`src/rtl/mux6_rr_scheduler.sv`:
```
// mux6_rr_scheduler: six-requester round-robin scheduler driving a shared
// 6:1 payload mux with a registered valid/ready output stage.
//
// Handshake: out_valid rises with a captured payload and then holds sel, gnt
// and out_data stable until a cycle where out_valid && out_ready are both
// high at the rising edge; that edge completes the transfer. out_valid never
// drops without a completion, except through reset.
//
// Optional feature: define MUX6_SCHED_LOCK_EN to add the lock input. A
// completing requester whose lock and req bits are both set is granted again
// and the round-robin pointer stays where it is.
module mux6_rr_scheduler #(
  parameter int WIDTH = 4
) (
  input  logic             clk,
  input  logic             rst_n,
  input  logic [5:0]       req,
  input  logic [WIDTH-1:0] data0,
  input  logic [WIDTH-1:0] data1,
  input  logic [WIDTH-1:0] data2,
  input  logic [WIDTH-1:0] data3,
  input  logic [WIDTH-1:0] data4,
  input  logic [WIDTH-1:0] data5,
  input  logic             out_ready,
`ifdef MUX6_SCHED_LOCK_EN
  input  logic [5:0]       lock,
`endif
  output logic [2:0]       sel,
  output logic [5:0]       gnt,
  output logic [WIDTH-1:0] out_data,
  output logic             out_valid,
  output logic             dbg_state_o,
  output logic [2:0]       dbg_ptr_o
);

  typedef enum logic {
    ST_IDLE  = 1'b0,
    ST_GRANT = 1'b1
  } state_t;

  localparam logic [2:0] SEL_NONE = 3'b111;

  state_t           state_q, state_d;
  logic [2:0]       ptr_q, ptr_d;
  logic [2:0]       sel_q, sel_d;
  logic [5:0]       gnt_q, gnt_d;
  logic [WIDTH-1:0] data_q, data_d;

  logic [WIDTH-1:0] data_arr [6];
  logic [2:0]       nxt_ptr;
  logic [2:0]       pick_idle;
  logic [2:0]       pick_done;
  logic             relock;
  logic             load_en;
  logic [2:0]       load_idx;

  // First set request bit at or after start, wrapping 5 -> 0; 3'b111 if none.
  // Walking the offsets from far to near lets the nearest hit win.
  function automatic logic [2:0] rr_find(input logic [5:0] r, input logic [2:0] start);
    logic [3:0] pos;
    rr_find = SEL_NONE;
    for (int k = 5; k >= 0; k--) begin
      pos = {1'b0, start} + k[3:0];
      if (pos >= 4'd6) pos = pos - 4'd6;
      if (r[pos[2:0]]) rr_find = pos[2:0];
    end
  endfunction

  assign data_arr[0] = data0;
  assign data_arr[1] = data1;
  assign data_arr[2] = data2;
  assign data_arr[3] = data3;
  assign data_arr[4] = data4;
  assign data_arr[5] = data5;

  // Pointer after a completion, and the candidate winners for both states.
  assign nxt_ptr   = (sel_q == 3'd5) ? 3'd0 : sel_q + 3'd1;
  assign pick_idle = rr_find(req, ptr_q);
  assign pick_done = rr_find(req, nxt_ptr);

`ifdef MUX6_SCHED_LOCK_EN
  assign relock = lock[sel_q] & req[sel_q];
`else
  assign relock = 1'b0;
`endif

  // Next-state logic: grant from IDLE, hold under backpressure, and on
  // completion either re-grant (lock), grant the next requester, or go idle.
  always_comb begin
    state_d  = state_q;
    ptr_d    = ptr_q;
    sel_d    = sel_q;
    gnt_d    = gnt_q;
    data_d   = data_q;
    load_en  = 1'b0;
    load_idx = pick_idle;
    unique case (state_q)
      ST_IDLE: begin
        if (|req) begin
          load_en  = 1'b1;
          load_idx = pick_idle;
        end
      end
      ST_GRANT: begin
        if (out_ready) begin
          if (relock) begin
            load_en  = 1'b1;
            load_idx = sel_q;
          end else begin
            ptr_d = nxt_ptr;
            if (|req) begin
              load_en  = 1'b1;
              load_idx = pick_done;
            end else begin
              state_d = ST_IDLE;
              sel_d   = SEL_NONE;
              gnt_d   = 6'b0;
            end
          end
        end
      end
      default: state_d = ST_IDLE;
    endcase
    if (load_en) begin
      state_d = ST_GRANT;
      sel_d   = load_idx;
      gnt_d   = 6'b000001 << load_idx;
      data_d  = data_arr[load_idx];
    end
  end

  // State, pointer and output registers; reset clears everything at once.
  always_ff @(posedge clk or negedge rst_n) begin
    if (!rst_n) begin
      state_q <= ST_IDLE;
      ptr_q   <= 3'd0;
      sel_q   <= SEL_NONE;
      gnt_q   <= 6'b0;
      data_q  <= '0;
    end else begin
      state_q <= state_d;
      ptr_q   <= ptr_d;
      sel_q   <= sel_d;
      gnt_q   <= gnt_d;
      data_q  <= data_d;
    end
  end

  assign sel         = sel_q;
  assign gnt         = gnt_q;
  assign out_data    = data_q;
  assign out_valid   = (state_q == ST_GRANT);
  assign dbg_state_o = state_q;
  assign dbg_ptr_o   = ptr_q;

endmodule

```
`config.mk`:
```
export PLATFORM = ihp-sg13g2
export DESIGN_NAME = mux6_rr_scheduler
export DESIGN_NICKNAME = d
export VERILOG_FILES = /design/src/rtl/mux6_rr_scheduler.sv
export SDC_FILE = /design/constraint.sdc
export NUM_CORES = 1
export LEC_CHECK = 0
export BUFFER_PORTS_ARGS = -buffer_cell sg13g2_buf_2
export CAP_MARGIN = 10
export CELL_PAD_IN_SITES_DETAIL_PLACEMENT = 1
export CELL_PAD_IN_SITES_GLOBAL_PLACEMENT = 2
export CORE_UTILIZATION = 30
export CTS_BUF_LIST = sg13g2_buf_4
export CTS_CLUSTER_SIZE = 6
export DETAILED_ROUTE_END_ITERATION = 6
export PLACE_DENSITY_LB_ADDON = 0.1
export SLEW_MARGIN = 0
export SYNTH_ARGS = -nofsm -noshare
export SYNTH_HDL_FRONTEND = slang
export SYNTH_SLANG_ARGS = --single-unit
```
`constraint.sdc`:
```
create_clock -name clk -period 2.35 [get_ports clk]
set_input_delay 0.47 -clock clk [delete_from_list [all_inputs] [get_ports clk]]
set_output_delay 0.47 -clock clk [all_outputs]
set_load 0.02 [all_outputs]
```
==> flow_summary.yaml, run 1 <==
clock_network:
  cts_buffers: 5
  cts_sinks: 17
  clk_latency_ps: 180
  root_buffer: "buf_4"
  holdBufCountCts: 0
  clockBufferDepth: 2
  clk_pin_slew_ps: 40
  cts_tree: "built"
  htree_levels: 2
power_and_ir_drop:
  peakVddDrop_uv: 3090
  power_density_nw_per_um2: 522.0
  leakage_nw: 673.2
floorplanning:
  row_count: 34
  die_y_microns: 165.2
  coreArea_sq_um: 16660
  start_util_pct: 30.54
  tap_cells: 0
  die_x_microns: 165.2
  ios: 51
  die_area_sq_um: 27300
logic_synthesis:
  syn_avg_cell_area_sq_um: 12.98
  ys_seq_area_share_pct: 16.37
  syn-cell-area_sq_um: 5088
  ys_types: 38
  synth_area_leaders: "dfrbpq_1 16%, o21ai_1 9.1%, mux2_1 8.2%, a21oi_1 4.8%, nand2_1 4.7%"
  syn_nets: 425
  syn_inst: 392
  synth-main-ff-cell: "dfrbpq_1"
  synth_top_cell_area_share_pct: 16.37
  yosys.area.top_type: "dfrbpq_1"
  yosys_warnings: 1
  ys_seq_elements: 17
global_routing:
  antenna_found_initial: 0
  grt_pass1_vias: 3380
  grt_max_degree: 9
  grt_overflow: 0
  grt_pass1_wl_microns: 22620
  grt_usage_pct: 7.286
detailed_routing:
  drt_wl_total_microns: 14590
  ant_nets: 0
  vias_per_cell: 6.782
  drc: 0
  wl_per_cell_microns: 30.92
  metal2_length_microns: 7651
  drtIter0Drc: 174
  wl_metal3_microns: 6269
  vias: 3201
  firstDrtPassIters: 4
  dr_wl_metal4_microns: 645
sta:
  period_minus_slack_ps: 2164
  finClkSkew_ps: 3.252
  fmax_ghz: 0.4620
  hold_viol_final: 0
  maxSlewViolCount: 0
  worst_slew_pin_slew_ps: 395.6
  post-route-period-util_pct: 92.10
  max-slew-margin-rel_pct: 84.22
  drv_fanout: 0
  setup_viol: 0
  rsz0062_at_grt: "false"
critical_path:
  r2r_end: "gnt[1]"
  critPathKind: "register to register"
  arrival_ps: 2220
  reg2reg_slack_ps: 190
  worst_ep_required_time_ps: 2400
  slowest_delay_ps: 360
  crit_fanout: 8
  r2r_cells: 11
  crit_path_end_kind: "register"
  crit_slowest_cell: "a221oi_1"
  timing.rr.start: "dbg_ptr_o[1]"
  crit_buf_inv: 3
  cpLargestDelayFamily: "compound AO/OA/AOI/OAI gates"
  crit_chain: "buf_8 -> nor2b_1 -> buf_1 -> a221oi_1 -> a21oi_2 -> nor4_2 -> a21oi_1 -> a221oi_1 -> o21ai_1 -> buf_1 -> o21ai_1"
  start_kind: "register"
hold_path:
  whs_path_depth: 2
  hold_start: "gnt[2]"
  hold_class: "register to register"
  holdPathEnd: "gnt[2]"
cells_and_area:
  final_util_pct: 33.09
  areaGrowthSynthToFinish_pct: 8.345
  diodes: 0
  drive_gt1_share_pct: 17.58
  final_area_sq_um: 5512
  fin_nets: 504
status:
  outcome: "finished, final reports clean"
run:
  max_cap_violations: 0
placement:
  place.detailed.hpwl_microns: 12130
  gp_congestion: 0.5287
  dpl_cell_area_sq_um: 5416
  portBuffers: 50
[tightest hold or removal path: cells and delay by family (launching register included)]
kind,cells,cell delay (ps)
AOI/OAI and AO/OA,1,40
and+or+nand+nor,1,40
DFF,1,180
[worst max path at each step]
stage / cells after the start / slack, ps / endpoint / startpoint
6_report: 11 / 190 / gnt[1] / dbg_ptr_o[1]
3_3_place_gp: 11 / -70 / out_data[2] / req[3]
5_1_grt: 11 / 20 / out_data[0] / dbg_ptr_o[1]
4_1_cts: 11 / 170 / gnt[1] / dbg_ptr_o[1]
3_5_place_dp: 12 / 1 / out_data[1] / req[3]
2_1_floorplan: 12 / 450 / out_data[3] / req[3]
[report_power, final]
group          internal (mW)  switching [mW]
clock                 0.0819          0.0700
combinational          0.895            1.17
sequential             0.557          0.0978
[timing repair]
action	in CTS	in global routing
endpoints found under the setup margin	0	4
setup buffers	0	1
gates resized for setup	0	0
[layer usage]
layer | track usage [%] | part of all wire [%]
Metal2 | 18.83 | 52
Metal3 | 11.04 | 43
Metal4 | 0.1349 | 4.4
Metal5 | 0 | 0.18
[area by class of cell]
class                      count  area, sq um
fill                        1305        11140
multi-input combinational    312         3447
timing repair buffer         115         1027
sequential                    17        832.8
inverter                      20        116.1
clock buffer                   5        72.58
clock inverter                 3        16.33
[cells in the mapped netlist (14+ instances only)]
| cell type | number |
|---|---|
| o21ai_1 | 51 |
| a21oi_1 | 27 |
| nand3_1 | 23 |
| nor2_1 | 15 |
| and2_1 | 16 |
| inv_1 | 18 |
| a21o_1 | 18 |
| buf_2 | 20 |
| a22oi_1 | 18 |
| nand2_1 | 33 |
| mux2_1 | 23 |
| dfrbpq_1 | 17 |
| a221oi_1 | 14 |
[metrics by stage]
stage               total power, mW  hold WS [ps]  cells  TNS (ps)  setup slack [ps]
floorplan                     2.318         322.3    392         0             448.9
global placement              2.728         277.3    463    -143.8            -68.14
detailed placement            2.726         280.8    463         0             1.122
CTS                           2.886         292.5    471         0             168.9
global route                  3.128         317.3    472         0             21.83
finish                        2.877         289.5    472         0             185.6
[logic make-up after synthesis]
family                 after synthesis  share of synthesized area (%)
multiplexers                        27                          11.20
flip-flops                          17                          16.37
XOR/XNOR                             1                         0.2853
AO/OA/AOI/OAI                      130                          26.81
AND/OR/NAND/NOR                    154                          29.46
buffers and inverters               63                          15.87
[registers in the layout, summed over array words and instances, names as in the netlist]
signal / cells
sel: 3
out_data: 4
gnt: 6
dbg_ptr_o: 3
dbg_state_o: 1
[cell usage in the layout, fill, tap and decap left out, types with 8 or more instances in the layout]
master     n
a21o_1    18
a21oi_1   27
a221oi_1  14
a22oi_1   18
and2_1    16
and4_1    10
buf_1     52
buf_2     57
dfrbpq_1  17
inv_1     21
mux2_1    23
nand2_1   33
nand2b_1   9
nand3_1   23
nand3b_1   8
nor2_1    15
nor2b_1   10
o21ai_1   51
No activity file was read; power rests on OpenSTA's default activity.
==> run 2: changes to the inputs <==
--- a/config.mk
+++ b/config.mk
@@ -5,7 +5,6 @@
 export SDC_FILE = /design/constraint.sdc
 export NUM_CORES = 1
 export LEC_CHECK = 0
-export BUFFER_PORTS_ARGS = -buffer_cell sg13g2_buf_2
 export CAP_MARGIN = 10
 export CELL_PAD_IN_SITES_DETAIL_PLACEMENT = 1
 export CELL_PAD_IN_SITES_GLOBAL_PLACEMENT = 2
@@ -13,6 +12,7 @@
 export CTS_BUF_LIST = sg13g2_buf_4
 export CTS_CLUSTER_SIZE = 6
 export DETAILED_ROUTE_END_ITERATION = 6
+export DONT_BUFFER_PORTS = 1
 export PLACE_DENSITY_LB_ADDON = 0.1
 export SLEW_MARGIN = 0
 export SYNTH_ARGS = -nofsm -noshare
==> flow_summary.yaml, run 2 (synthesis gave the netlist of run 1 again) <==
power_and_ir_drop:
  seq_power_share_pct: 25.2
  leakage_nw: 716.2
  p_comb_share_pct: 69.2
  swShare_pct: 46.99
  p_sw_mw: 1.284
  power_density_nw_per_um2: 559.9
  power_mw: 2.733
  p_int_mw: 1.448
  peakVddDrop_uv: 3547
  clkPwrFrac_pct: 5.6
hold_path:
  hold_class: "register to register"
  hold_start: "gnt[4]"
global_routing:
  grt_max_degree: 25
  grt_pass1_vias: 3115
  grt_pass1_wl_microns: 21870
  grt_usage_pct: 7.020
  grt_overflow: 0
  antenna_found_initial: 0
placement:
  portBuffers: 0
  post-place-ws_ps: 201.9
  place.detailed.hpwl_microns: 11130
  gp_congestion: 0.5260
  dpl_cell_area_sq_um: 4759
sta:
  worst_slack_ps: 232.5
  setup_viol: 0
  maxSlewViolCount: 0
  post-route-period-util_pct: 90.11
  finClkSkew_ps: 1.560
  worst_slew_pin_slew_ps: 323.6
  fmax_ghz: 0.4723
  drv_fanout: 0
  max-slew-margin-rel_pct: 87.09
  hold_viol_final: 0
  rsz0062_at_grt: "false"
  tns_ps: 0
  period_minus_slack_ps: 2118
  hold_ws_ps: 353.0
critical_path:
  crit_path_start: "sel[0]"
  critPathKind: "register to register"
  crit_fanout: 8
  crit_top_cell: "buf_1"
  slowest_delay_ps: 270
  crit_buf_inv: 3
  arrival_ps: 2170
  reg2reg_slack_ps: 230
  start_kind: "register"
  crit_chain: "buf_1 -> buf_1 -> nand3b_1 -> a21o_1 -> and3_1 -> a221oi_1 -> o21ai_1 -> a221oi_1 -> buf_1 -> nor2_2 -> mux2_1 -> nand4_1"
  crit_path_end_kind: "register"
  crit_slowest_cell: "dfrbpq_1"
  cpLargestDelayFamily: "compound AO/OA/AOI/OAI gates"
  worst_ep_required_time_ps: 2400
  timing.rr.start: "sel[0]"
clock_network:
  root_buffer: "buf_4"
  clockBufferDepth: 2
  cts_sinks: 17
  holdBufCountCts: 0
  cts_buffers: 5
  clk_pin_slew_ps: 40
  clk_latency_ps: 180
  cts_tree: "built"
  htree_levels: 2
cells_and_area:
  drive_gt1_share_pct: 7.673
  final_cell_mix: "51 x o21ai_1, 36 x buf_1, 33 x nand2_1"
  final_common_cell: "o21ai_1"
  diodes: 0
  final_area_sq_um: 4881
  fillers: 1274
  largest_reg_flops: 6
  fin_nets: 436
  areaGrowthSynthToFinish_pct: -4.066
floorplanning:
  tap_cells: 0
  coreArea_sq_um: 16660
  row_count: 34
  die_y_microns: 165.2
  ios: 51
  start_util_pct: 30.54
  die_x_microns: 165.2
  die_area_sq_um: 27300
detailed_routing:
  vias: 2893
  drc: 0
  metal2_length_microns: 7674
  wl_per_cell_microns: 34.79
  drt_wl_total_microns: 14060
  dr_wl_metal4_microns: 302
  firstDrtPassIters: 4
  vias_per_cell: 7.161
  wl_metal3_microns: 6078
  ant_nets: 0
  drtIter0Drc: 128
run:
  max_cap_violations: 0
status:
  outcome: "finished, final reports clean"
-- run 2: power by group through the flow --
stage | logic, mW | clock network, mW | registers [mW]
6_report | 1.89 | 0.152 | 0.688
5_1_grt | 2.11 | 0.171 | 0.706
4_1_cts | 1.88 | 0.157 | 0.696
3_5_place_dp | 1.87 | 0 | 0.699
3_3_place_gp | 1.88 | 0 | 0.700
2_1_floorplan | 1.66 | 0 | 0.660
-- run 2: final timing paths --
check | to | cells past startpoint
worst min-delay path | gnt[4] | 2
worst max register to register | out_data[1] | 12
min in group asynchronous | dbg_ptr_o[2] | 0
max in group asynchronous | out_data[0] | 0
worst max-delay path | out_data[1] | 12
worst min register to register | gnt[4] | 2
-- run 2: area by class of cell --
class	count	area [sq um]	area share [%]
Multi-Input combinational cell	312	3447	70.63
Sequential cell	17	832.8	17.06
Timing Repair Buffer	47	395.5	8.104
Inverter	20	116.1	2.379
Clock buffer	5	72.58	1.487
Clock inverter	3	16.33	0.3346
-- run 2: timing repair --
action | CTS | global route
endpoints found under the hold margin | 0 | 0
setup buffers | 0 | 2
resized for setup | 0 | 0
endpoints found under the setup margin | 0 | 4
-- run 2: worst min-delay path, cell delays in order (launching register included) --
cell and delay [ps]:
dfrbpq_1 230, nand2_1 50, o21ai_1 40
-- run 2: per-layer routing --
metal / share of wire [%] / vias up / global-route usage (%)
Metal1: - / 1461 / -
Metal4: 2.1 / 0 / 0
Metal3: 43 / 39 / 10.93
Metal5: 0 / - / 0
Metal2: 55 / 1393 / 17.89
-- run 2: through the flow --
| stage | utilization (%) | instances |
|---|---|---|
| after floorplan | - | 392 |
| after global placement | 28.57 | 394 |
| after detailed placement | 28.57 | 394 |
| after CTS | 29.11 | 402 |
| after global routing | 29.30 | 404 |
| final | 29.30 | 404 |
==> run 3: changes to the inputs <==
--- a/config.mk
+++ b/config.mk
@@ -5,6 +5,7 @@
 export SDC_FILE = /design/constraint.sdc
 export NUM_CORES = 1
 export LEC_CHECK = 0
+export ABC_AREA = 1
 export CAP_MARGIN = 10
 export CELL_PAD_IN_SITES_DETAIL_PLACEMENT = 1
 export CELL_PAD_IN_SITES_GLOBAL_PLACEMENT = 2
@@ -13,7 +14,7 @@
 export CTS_CLUSTER_SIZE = 6
 export DETAILED_ROUTE_END_ITERATION = 6
 export DONT_BUFFER_PORTS = 1
-export PLACE_DENSITY_LB_ADDON = 0.1
+export PLACE_DENSITY = 0.77
 export SLEW_MARGIN = 0
 export SYNTH_ARGS = -nofsm -noshare
 export SYNTH_HDL_FRONTEND = slang
==> flow_summary.yaml, run 3 <==
detailed_routing:
  drc: 0
  wl_per_cell_microns: 23.73
  firstDrtPassIters: 4
  drtIter0Drc: 99
  vias: 1968
  metal2_length_microns: 4562
  drt_wl_total_microns: 7998
  wl_metal3_microns: 3414
  ant_nets: 0
  dr_wl_metal4_microns: 21
  vias_per_cell: 5.840
cells_and_area:
  largest_reg_flops: 6
  final_common_cell: "nand2_1"
  areaGrowthSynthToFinish_pct: 4.796
  drive_gt1_share_pct: 8.902
  ff_latch_area_sq_um: 838.3
  diodes: 0
  fillers: 860
  fin_nets: 369
  multi_input_area_sq_um: 2174
  final_cell_mix: "109 x nand2_1, 48 x nand3_1, 27 x inv_1"
critical_path:
  timing.rr.start: "sel[1]"
  crit_path_end_kind: "register"
  critPathKind: "register to register"
  crit_path_start: "sel[1]"
  crit_fanout: 8
  start_kind: "register"
  worst_ep_required_time_ps: 2420
  arrival_ps: 2120
hold_path:
  hold_class: "register to register"
  hold_start: "dbg_ptr_o[2]"
sta:
  drv_fanout: 0
  worst_slew_pin_slew_ps: 265.6
  fmax_ghz: 0.4888
  period_minus_slack_ps: 2046
  setup_viol: 0
  rsz0062_at_grt: "false"
  tns_ps: 0
  finClkSkew_ps: 5.321
  max-slew-margin-rel_pct: 89.41
  maxSlewViolCount: 0
  hold_viol_final: 0
  post-route-period-util_pct: 87.05
floorplanning:
  die_area_sq_um: 19530
  die_y_microns: 139.7
  ios: 51
  tap_cells: 0
  start_util_pct: 30.96
  die_x_microns: 139.7
  row_count: 27
  coreArea_sq_um: 10630
global_routing:
  antenna_found_initial: 0
  grt_pass1_vias: 2142
  grt_usage_pct: 5.775
  grt_overflow: 0
  grt_max_degree: 18
  grt_pass1_wl_microns: 13100
logic_synthesis:
  synth_top_cell_area_share_pct: 25.30
  syn-cell-area_sq_um: 3291
  ys_types: 26
  yosys_warnings: 1
  synth_area_leaders: "dfrbpq_1 25%, nand2_1 24%, nand3_1 13%, o21ai_1 6.1%, nor2_1 5.3%"
  ys_seq_elements: 17
  ys_seq_area_share_pct: 25.30
  syn_avg_cell_area_sq_um: 10.52
  synth_commonest_cells: "109 x nand2_1, 48 x nand3_1, 25 x inv_1"
  yosys.area.top_type: "dfrbpq_1"
  synth-main-ff-cell: "dfrbpq_1"
  yosysMostFrequentCell: "nand2_1"
  syn_inst: 313
  syn_nets: 346
placement:
  portBuffers: 0
  place.detailed.hpwl_microns: 6654
  gp_congestion: 0.5353
clock_network:
  holdBufCountCts: 0
  clk_pin_slew_ps: 40
  clk_latency_ps: 180
  htree_levels: 2
  clockBufferDepth: 2
  cts_tree: "built"
  root_buffer: "buf_4"
  cts_sinks: 17
  cts_buffers: 5
run:
  max_cap_violations: 0
status:
  outcome: "finished, final reports clean"
-- run 3: changes by cell type after synthesis, sizes merged, moves of 18 or more --
cell   change
buf       -35
o21ai     -29
a22oi     -18
nand2     +83
mux2      -23
nand3     +25
-- run 3: cell type report --
cell class                      instances  share of cell area [%]
Clock buffer                            5                   2.104
Clock inverter                          3                  0.4734
Timing Repair Buffer                   24                   5.260
Sequential cell                        17                   24.30
Multi-Input combinational cell        259                   63.02
Inverter                               29                   4.840
-- run 3: final timing paths --
path / endpoint / slack [ps] / cells past startpoint
max: gnt[3] / 300 / 22
max reg2reg: gnt[3] / 300 / 22
min reg2reg: dbg_ptr_o[2] / 340 / 2
min in group asynchronous: gnt[3] / 380 / 0
max in group asynchronous: dbg_state_o / 1940 / 0
min: dbg_ptr_o[2] / 340 / 2
-- run 3: what timing repair did --
item / in CTS / in global routing
setup buffers: 0 / 7
resized for setup: 0 / 6
endpoints found under the setup margin: 0 / 9
-- run 3: through the flow --
step                      instance area [sq um]  utilization [%]  hold slack (ps)  worst slack, ps  instances
after floorplan                            3291                -            329.8            520.0        313
after global placement                     3291            30.96            332.6            163.8        322
after detailed placement                   3291            30.96            328.1            104.8        322
after CTS                                  3380            31.80            339.4            143.6        330
after global routing                       3449            32.45            359.3            1.957        337
final                                      3449            32.45            339.9            304.4        337
-- run 3: logic make-up (layout without fill, tap and decap cells) --
| logic type | after synthesis | in the layout | share of synthesized area (%) |
|---|---|---|---|
| compound gates | 39 | 39 | 11.41 |
| flops | 17 | 17 | 25.30 |
| buf+inv | 37 | 61 | 8.820 |
| simple gates | 218 | 218 | 53.58 |
| xor+xnor | 2 | 2 | 0.8820 |
-- run 3: critical path: stages (launching register included) --
cell and delay, ps:
dfrbpq_1 210, inv_1 140, nand2_1 100, nor2b_2 170
nand2_1 110, nand2_1 50, nand2_1 60, nand2_2 50
nand3_1 70, nand2_1 40, nand2_1 50, nand2_1 40
nand2_1 50, nand2_1 40, nand2_1 40, nand2_1 40
nand2_1 50, nand2_1 50, nand2_2 110, buf_1 160
buf_1 110, nor3_1 100, a21o_1 90
-- run 3: routing by layer --
layer   track usage (%)  up-vias  part of all wire [%]
Metal5                0        -                     0
Metal4                0        0                  0.26
Metal3            8.930        6                    43
Metal2            14.90      894                    57
Metal1                -     1068                     -
Power of run 3 is not shown: default switching activity piles up to over one toggle a cycle in this logic, so the estimate is an artifact.
